==> src/rtl/motion_pkg.sv <==
// Shared constants, block min/max bundle and combine helpers
// for the 4x4 block min/max reducer.
package motion_pkg;

  localparam int PIX_W    = 4;
  localparam int IMG_W    = 320;
  localparam int IMG_H    = 240;
  localparam int BLK_SZ   = 4;
  localparam int BLK_COLS = IMG_W / BLK_SZ;
  localparam int BLK_ROWS = IMG_H / BLK_SZ;
  localparam int NUM_BLKS = BLK_COLS * BLK_ROWS;
  localparam int ADDR_W   = 13;

  typedef struct packed {
    logic [PIX_W-1:0] max;
    logic [PIX_W-1:0] min;
  } minmax_t;

  function automatic logic [PIX_W-1:0] pix_max(
    input logic [PIX_W-1:0] a,
    input logic [PIX_W-1:0] b
  );
    return (a > b) ? a : b;
  endfunction

  function automatic logic [PIX_W-1:0] pix_min(
    input logic [PIX_W-1:0] a,
    input logic [PIX_W-1:0] b
  );
    return (a < b) ? a : b;
  endfunction

  function automatic minmax_t mm_comb(
    input minmax_t a,
    input minmax_t b
  );
    minmax_t r;
    r.max = pix_max(a.max, b.max);
    r.min = pix_min(a.min, b.min);
    return r;
  endfunction

  function automatic minmax_t mm_pix(
    input logic [PIX_W-1:0] p
  );
    minmax_t r;
    r.max = p;
    r.min = p;
    return r;
  endfunction

endpackage

==> src/rtl/block_minmax_4x4_row_buf.sv <==
// Per-block-column partial min/max store; combinational read,
// synchronous write, no reset on the array.
module blk_row_buf
  import motion_pkg::*;
#(
  parameter int DEPTH = BLK_COLS,
  parameter int AW    = $clog2(DEPTH)
) (
  input  logic              clk,
  input  logic              we,
  input  logic [AW-1:0]     waddr,
  input  logic [2*PIX_W-1:0] wdata,
  input  logic [AW-1:0]     raddr,
  output logic [2*PIX_W-1:0] rdata
);

  logic [2*PIX_W-1:0] mem [DEPTH];

  always_ff @(posedge clk) begin
    if (we) mem[waddr] <= wdata;
  end

  assign rdata = mem[raddr];

endmodule

==> src/rtl/block_minmax_4x4.sv <==
// Raster pixel stream -> per-4x4-block min/max writes.
// Optional din_range output under `BLOCK_RANGE_OUT_EN.
module block_minmax_4x4
  import motion_pkg::*;
#(
  parameter int IMG_W = motion_pkg::IMG_W,
  parameter int IMG_H = motion_pkg::IMG_H
) (
  input  logic              clk,
  input  logic              rst_n,
  input  logic              frame_start,
  input  logic              pix_valid,
  input  logic [PIX_W-1:0]  pix_data,
  output logic              wea,
  output logic [ADDR_W-1:0] addr_write,
  output logic [PIX_W-1:0]  din_max,
  output logic [PIX_W-1:0]  din_min,
`ifdef BLOCK_RANGE_OUT_EN
  output logic [PIX_W-1:0]  din_range,
`endif
  output logic              frame_done,
  output logic              frame_err
);

  localparam int COLS = IMG_W / BLK_SZ;
  localparam int XW   = $clog2(IMG_W);
  localparam int YW   = $clog2(IMG_H);
  localparam int AW   = $clog2(COLS);

  logic [XW-1:0] x, cx;
  logic [YW-1:0] y, cy;
  logic          done;
  logic          acc;
  logic          row_end;
  logic          last_row;
  logic          rb_we;
  logic          blk_end;
  minmax_t       h;
  minmax_t       h_nxt;
  minmax_t       v_nxt;
  minmax_t       rb_rd;
  logic [ADDR_W-1:0] blk_addr;

  // frame_start takes effect on the same-cycle pixel
  always_comb begin
    cx       = frame_start ? '0 : x;
    cy       = frame_start ? '0 : y;
    acc      = pix_valid & (frame_start | ~done);
    row_end  = (cx == XW'(IMG_W - 1));
    last_row = (cy == YW'(IMG_H - 1));
    h_nxt    = (cx[1:0] == 2'd0) ? mm_pix(pix_data)
             : mm_comb(h, mm_pix(pix_data));
    v_nxt    = (cy[1:0] == 2'd0) ? h_nxt
             : mm_comb(rb_rd, h_nxt);
    rb_we    = acc & (cx[1:0] == 2'd3)
             & (cy[1:0] != 2'd3);
    blk_end  = acc & (cx[1:0] == 2'd3)
             & (cy[1:0] == 2'd3);
    blk_addr = ADDR_W'(cy >> 2) * ADDR_W'(COLS)
             + ADDR_W'(cx >> 2);
  end

  blk_row_buf #(
    .DEPTH (COLS),
    .AW    (AW)
  ) u_row_buf (
    .clk   (clk),
    .we    (rb_we),
    .waddr (AW'(cx >> 2)),
    .wdata (v_nxt),
    .raddr (AW'(cx >> 2)),
    .rdata (rb_rd)
  );

  always_ff @(posedge clk or negedge rst_n) begin
    if (!rst_n) begin
      x    <= '0;
      y    <= '0;
      done <= 1'b0;
      h    <= '0;
    end else if (acc) begin
      h <= h_nxt;
      if (row_end) begin
        x    <= '0;
        y    <= last_row ? '0 : cy + YW'(1);
        done <= last_row;
      end else begin
        x    <= cx + XW'(1);
        y    <= cy;
        done <= 1'b0;
      end
    end else if (frame_start) begin
      x    <= '0;
      y    <= '0;
      done <= 1'b0;
    end
  end

  always_ff @(posedge clk or negedge rst_n) begin
    if (!rst_n) begin
      frame_err <= 1'b0;
    end else if (frame_start) begin
      frame_err <= 1'b0;
    end else if (pix_valid & done) begin
      frame_err <= 1'b1;
    end
  end

  always_ff @(posedge clk or negedge rst_n) begin
    if (!rst_n) begin
      wea        <= 1'b0;
      frame_done <= 1'b0;
      addr_write <= '0;
      din_max    <= '0;
      din_min    <= '0;
    end else begin
      wea        <= blk_end;
      frame_done <= blk_end & row_end & last_row;
      if (blk_end) begin
        addr_write <= blk_addr;
        din_max    <= v_nxt.max;
        din_min    <= v_nxt.min;
      end
    end
  end

`ifdef BLOCK_RANGE_OUT_EN
  always_ff @(posedge clk or negedge rst_n) begin
    if (!rst_n) begin
      din_range <= '0;
    end else if (blk_end) begin
      din_range <= v_nxt.max - v_nxt.min;
    end
  end
`endif

endmodule
==> config.mk <==
export PLATFORM = asap7
export DESIGN_NAME = block_minmax_4x4
export DESIGN_NICKNAME = d
export VERILOG_FILES = /design/src/rtl/motion_pkg.sv /design/src/rtl/block_minmax_4x4_row_buf.sv /design/src/rtl/block_minmax_4x4.sv
export SDC_FILE = /design/constraint.sdc
export NUM_CORES = 1
export LEC_CHECK = 0
export BUFFER_PORTS_ARGS = -buffer_cell BUFx2_ASAP7_75t_R
export CORE_MARGIN = 2
export CORE_UTILIZATION = 45
export CORNER = WC
export DETAILED_ROUTE_END_ITERATION = 8
export PLACE_DENSITY = 0.59
export SYNTH_ARGS = -nofsm -noshare
export SYNTH_HDL_FRONTEND = slang
export SYNTH_SLANG_ARGS = --single-unit
==> constraint.sdc <==
# times in ps, capacitances in fF
create_clock -name clk -period 890 [get_ports clk]
set_input_delay 89 -clock clk [delete_from_list [all_inputs] [get_ports clk]]
set_output_delay 89 -clock clk [all_outputs]
set_load 1 [all_outputs]
After elaboration in Yosys (flattened, before gate mapping)
Memory sizes are Yosys's and may differ from the RTL's.
Cells that the tools add are included.
Word-level totals
  memories: 1
  register bits after elaboration: 50
  input bits: 8
  bits in writable memories: 640
Memories
  u_row_buf.mem: words 80, bits a word 8, rd ports 1, clocked after memory_dff 0, write ports 1, RTL line block_minmax_4x4_row_buf.sv:17  | logic [2*PIX_W-1:0] mem [DEPTH];
Cells by class
  multiply operators: 1
  bitwise logic cells: 9
  eq/ne operators: 5
  multiplexer cells: 20
  add/sub/neg operators: 3
  $lt $le $gt $ge: 4
  reduce and logical (&&, ||, !) cells: 4
Operators with widths (number)
  8-bit two-way mux: 6
  9-bit two-way mux: 3
  4-bit two-way mux: 4
  13-bit by 7-bit adder with 13-bit output: 1
  9-bit by 1-bit adder with 9-bit output (second input constant): 1
  9-bit == test (second input constant): 1
  6-bit by 3-bit multiplier with 9-bit output (second input constant): 1
  8-bit by 1-bit adder with 8-bit output (second input constant): 1
  8-bit == test (second input constant): 1
  4-bit > comparator: 2
  4-bit < comparator: 2
  1-bit bitwise AND: 7
  1-bit two-way mux: 7
  2-bit == test (second input constant): 2
  2-bit logical NOT: 2
  2-bit nonzero test: 2
  2-bit != test (second input constant): 1
  1-bit NOT: 1
  1-bit OR: 1

Longest topological paths before layout
  depth in word-level cells: 7
  mapped depth: 17
  depth with buffers taken out: 11

Modules after synthesis
From an unflattened synthesis, not the netlist that was laid out.
Unflattened totals
  cells, all modules: 3904
  area total of the unflattened synthesis: 492.396 µm²
By module, submodules not included
  blk_row_buf: seq. area each 186.624 µm², area an instance 439.120 µm², cells each 3494, instances 1
  block_minmax_4x4: seq. area each 18.954 µm², area an instance 53.275 µm², cells each 410, instances 1

Worst setup path after synthesis
Ideal clock, no wire load.
  kind: input-to-reg
  start point: input port frame_start
  end point: register addr_write[12]
  buffers on the path: 7
  path slack: 37.5 ps
  required time: 851.5 ps
  stages on the path: 17
  data arrival time: 814.0 ps
  setup time: 38.5 ps
  cell sequence: BUFx6f -> BUFx12f -> BUFx3 -> BUFx3 -> BUFx3 -> BUFx2 -> OR3x1 -> INVx1 -> FAx1 -> INVx1 -> FAx1 -> OR3x1 -> BUFx2 -> MAJx2 -> AND2x2 -> OR5x1 -> OAI21x1
Between the ends
  cells in the longest elaborated chain, start to end: 4
Ends and longest elaborated chain
  from (decl): RTL line block_minmax_4x4.sv:11  | input logic frame_start,
  parallel branches: the longest is 4 deep, another holds 13-bit by 7-bit adder with 13-bit output
  to (signal assigned): RTL line block_minmax_4x4.sv:120  | addr_write <= blk_addr;
  to (decl): RTL line block_minmax_4x4.sv:15  | output logic [ADDR_W-1:0] addr_write,
Several ways; the timed one is not identified.
A chain may end at the register's enable or synchronous reset.

Worst setup path in the final report
  start point: register x[3]
  end point: register din_min[1]
Between the ends
  cells in the longest elaborated chain, start to end: 5
Ends and longest elaborated chain
  from (decl): RTL line block_minmax_4x4.sv:30  | logic [XW-1:0] x, cx;
  from (signal assigned): RTL line block_minmax_4x4.sv:88  | x <= cx + XW'(1);
  9-bit two-way mux (*)
  memory 80 x 8 bit (*)
  4-bit < comparator: RTL line motion_pkg.sv:30  | return (a < b) ? a : b;
  4-bit two-way mux (*): RTL line motion_pkg.sv:30
  8-bit two-way mux (*): RTL line block_minmax_4x4.sv:53  | v_nxt = (cy[1:0] == 2'd0) ? h_nxt
  to (signal assigned): RTL line block_minmax_4x4.sv:122  | din_min <= v_nxt.min;
  to (decl): RTL line block_minmax_4x4.sv:17  | output logic [PIX_W-1:0] din_min,
Mark *: on every way between the ends. The rest lies on a longest branch, timed or not.

==> flow_results.org <==
** Outcome
- The flow ran to the end, but the final reports show violations.
- The checks that failed: setup timing.

** Placement
- Port Buf Inserts :: 31
- After detailed placement, the total cell area comes to 497.5 sq um.
- At the end of routability-driven placement, the weighted congestion stood at 0.6047.
- Detailed placement HPWL :: 9.142 mm

** Timing
- Minimum period implied by the final worst setup slack :: 895.1 ps
- Setup repair after global routing could not meet its margin everywhere.
- Setup violations, final :: 16
- At the pin with the least slew margin, the transition time is 265.6 ps.
- Maximum clock rate :: 1117 MHz
- Across the routed clock network, the largest skew measured is 16.79 ps.
- Final Worst Setup Slack :: -5.131 ps
- Min Hold Slack :: 7.315 ps
- Fin. Hold Viols :: 0
- In this run the tightest slew margin relative to its limit is 16.99%.
- The final max-slew violation count came to 0.
- Post-route clock period utilization :: 100.6%

** Final layout
- Antenna Diode Count :: 0
- Share of layout cells above drive strength 1 :: 35.52%
- Nets :: 3,742
- Relative to the synthesized area, the layout overhead comes to 6.205%.
- Post-Layout Inst Area :: 518.8 sq um
- Share of the core filled with cells :: 48.29%

** Critical path
- CP Data Required Time :: 996 ps
- Worst setup path class :: reg -> reg
- Arrival time at the worst endpoint :: 1001 ps
- In this run the worst path has a maximum fanout of 25.
- The worst setup path is captured at a flip-flop.
- CP startpoint kind :: flip-flop

** Power
- Net switching share of the total power :: 24.69%
- In this run, flip-flops and latches consume 49.4% of the power.
- Worst vdd rail ir drop :: 2.582 mV
- Internal power comes to 1096 uW.
- For this design the total switching power over the nets is 361.8 uW.
- For this design the static power due to leakage is 7.519 uW.
- Combinational cell fraction of total power :: 10.7%
- Power spread over the standard cell area amounts to 2824 mW/mm^2.
- Clock share of power :: 39.9%

** Synth
- For this run, the leading register cell type out of synthesis is DFFHQNx1_ASAP7_75t_R.
- Number of synthesized register bits :: 690
- Summed over its instances, the top area cell type makes up 38.20% of the synthesized netlist area.
- Synth Instances :: 3,688
- Async set or reset register ratio after synthesis :: 7.246%
- After synthesis, the mean cell area works out to 0.1325 sq um.
- Ranked by total cell area, the synthesized netlist is headed by DFFHQNx1_ASAP7_75t_R (38%), OA21x2_ASAP7_75t_R (10%), NAND2x1_ASAP7_75t_R (9.3%).
- In this run, distinct cell masters in the synthesized netlist total 51.
- Most common library cells after synthesis :: DFFHQNx1_ASAP7_75t_R (640), NAND2x1_ASAP7_75t_R (521), OA21x2_ASAP7_75t_R (480)
- Cell type with the highest aggregate area in the netlist :: DFFHQNx1_ASAP7_75t_R
- Syn. warnings :: 1
- The share of the Yosys chip area taken by registers is 42.08%.
- The cell area that synthesis handed to floorplanning was 488.5 sq um.
- Count leader, synth :: DFFHQNx1_ASAP7_75t_R

** Detailed routing
- In this run, the number of DRC markers left after iteration 0 of detailed routing was 819.
- The count of nets left with antenna violations once routing finished came out at 0.
- For this block, the routed nets add up to 13.30 mm of wire.
- Residual DRC count :: 0
- The first TritonRoute pass finished after 4 iterations.
- Across all layers, the routed design uses 34,820 vias.
- Routed wire per std cell :: 3.269 um
- Using the TritonRoute via totals, the vias-per-cell ratio works out to 8.563.

** Run
- Max-capacitance violation count :: 0

** Global routing
- Global-route wire length before repair :: 19.00 mm
- In the global route stage, overall resource usage came out at 11.25%.
- Summed over all layers, the global routing overflow is 0.
- Entering global routing, the biggest net connects 56 pins.
- The number of global-route vias before repair is 30,010.

** Floorplan
- Floorplan die width :: 36.95 um
- The die covers 0.001365 sq mm.
- The region available for standard cell placement spans 0.001074 sq mm.
- The die is 36.95 um tall.
- The floorplan has 121 rows.
- Boundary Pins :: 32
- Starting utilization of the core area :: 45.47%

** Clocking
- Clock edge transition at the registers on the reported setup and hold paths :: 24 ps
- TritonCTS built the clock tree.
- The number of clock buffers added by TritonCTS is 41.
- For the worst-skew pair, the clock arrives at the later sink with an insertion delay of 148 ps.
- CTS saw 690 sinks.
- Maximum clock path buffer count :: 3
- Level count of the clock H-tree :: 2
- Clock root cell :: BUFx8_ASAP7_75t_R

** Worst hold path
- The path class of the tightest hold or removal check is in -> async.
-- critical path, cell delays in order, from the launching register on --
cell and delay [ps]:
DFFASRHQNx1_ASAP7_75t_R 94, BUFx6f_ASAP7_75t_R 52, NOR2x1_ASAP7_75t_R 57, AND2x2_ASAP7_75t_R 56
BUFx6f_ASAP7_75t_R 41, OA211x2_ASAP7_75t_R 63, OR4x1_ASAP7_75t_R 69, OA211x2_ASAP7_75t_R 62
OAI21x1_ASAP7_75t_R 38, AOI21x1_ASAP7_75t_R 36, BUFx2_ASAP7_75t_R 41, AOI211x1_ASAP7_75t_R 23
OA31x2_ASAP7_75t_R 53, OA21x2_ASAP7_75t_R 62, BUFx12f_ASAP7_75t_R 46, AO21x1_ASAP7_75t_R 38
-- flip-flops by register name (all words and copies together), names as in the netlist --
name / flops
u_row_buf.mem: 640
y: 8
h: 8
din_min: 4
wea: 1
din_max: 4
frame_done: 1
done: 1
addr_write: 13
frame_err: 1
x: 9
-- through the flow --
step | worst slack [ps] | TNS, ps | instances | power (uW)
floorplan | 37.54 | 0 | 3737 | 862.0
global placement | -4.562 | -14.35 | 3977 | 893.6
detailed placement | -0.7449 | -1.768 | 3977 | 894.4
CTS | 1.223 | 0 | 4055 | 1460
global route | -12.65 | -677.1 | 4067 | 1494
finish | -5.131 | -16.86 | 4067 | 1465
-- timing repair --
item / in CTS / in global routing
resized for setup: 1 / 44
hold buffers: 2 / 0
hold endpoints to repair: 28 / 0
endpoints found under the setup margin: 3 / 485
cloned: 0 / 2
pin swaps: 1 / 5
setup buffers: 0 / 10
-- logic make-up after synthesis --
logic type / after synthesis / share of synthesized area [%]
fa+ha+maj: 9 / 0.2865
xor+xnor: 18 / 0.5910
other cells: 1 / 0.008954
compound gates: 1293 / 28.35
buf+inv: 434 / 6.083
simple gates: 1243 / 22.60
flops: 690 / 42.08
-- path summary, 6_finish.rpt --
| kind | startpoint | endpoint | slack, ps | cells past startpoint |
|---|---|---|---|---|
| worst min-delay path | rst_n | x[5] | 7 | 2 |
| max in group asynchronous | rst_n | h[2] | 696 | 3 |
| min in group clk | pix_valid | frame_err | 33 | 4 |
| worst max-delay path | x[3] | din_min[1] | -5 | 15 |
| worst min register to register | addr_write[12] | addr_write[12] | 83 | 1 |
| worst max register to register | x[3] | din_min[1] | -5 | 15 |
-- power groups by stage --
stage | sequential [uW] | clock (uW) | combinational (uW)
after floorplan | 746 | 0 | 116
after global placement | 747 | 0 | 147
after detailed placement | 747 | 0 | 148
after CTS | 724 | 588 | 148
after global routing | 723 | 609 | 161
final | 724 | 585 | 157
-- placed cells by master (no fill, tap or decap), types with 53 or more instances in the layout --
cell | synthesis | final
OA211x2_ASAP7_75t_R | 71 | 71
OA21x2_ASAP7_75t_R | 480 | 480
AO21x2_ASAP7_75t_R | 80 | 82
BUFx6f_ASAP7_75t_R | 15 | 53
NAND2x1_ASAP7_75t_R | 521 | 521
INVx1_ASAP7_75t_R | 148 | 146
AND3x1_ASAP7_75t_R | 54 | 54
BUFx2_ASAP7_75t_R | 212 | 137
NOR2x1_ASAP7_75t_R | 256 | 255
AND2x2_ASAP7_75t_R | 251 | 247
DFFHQNx1_ASAP7_75t_R | 640 | 640
AO21x1_ASAP7_75t_R | 411 | 409
OR3x1_ASAP7_75t_R | 77 | 76
-- metal layers --
metal / vias to the layer above / global-route usage [%] / wire (um)
M5: 9 / 1.538 / 227
M1: 12600 / - / -
M7: - / 0 / 2
M2: 19920 / 27.00 / 5195
M3: 2119 / 23.55 / 6584
M4: 175 / 2.432 / 1280
M6: 2 / 0 / 6
-- area by class of cell --
class | instances | area, sq um
timing repair buffer | 237 | 24.03
sequential | 690 | 205.6
clock inverter | 14 | 1.196
tap | 303 | 8.835
clock buffer | 62 | 16.94
inverter | 148 | 6.532
multi-input combinational | 2563 | 253.5
tie | 50 | 2.187
fill | 5318 | 555.6
Power figures use the tool's default switching activity.
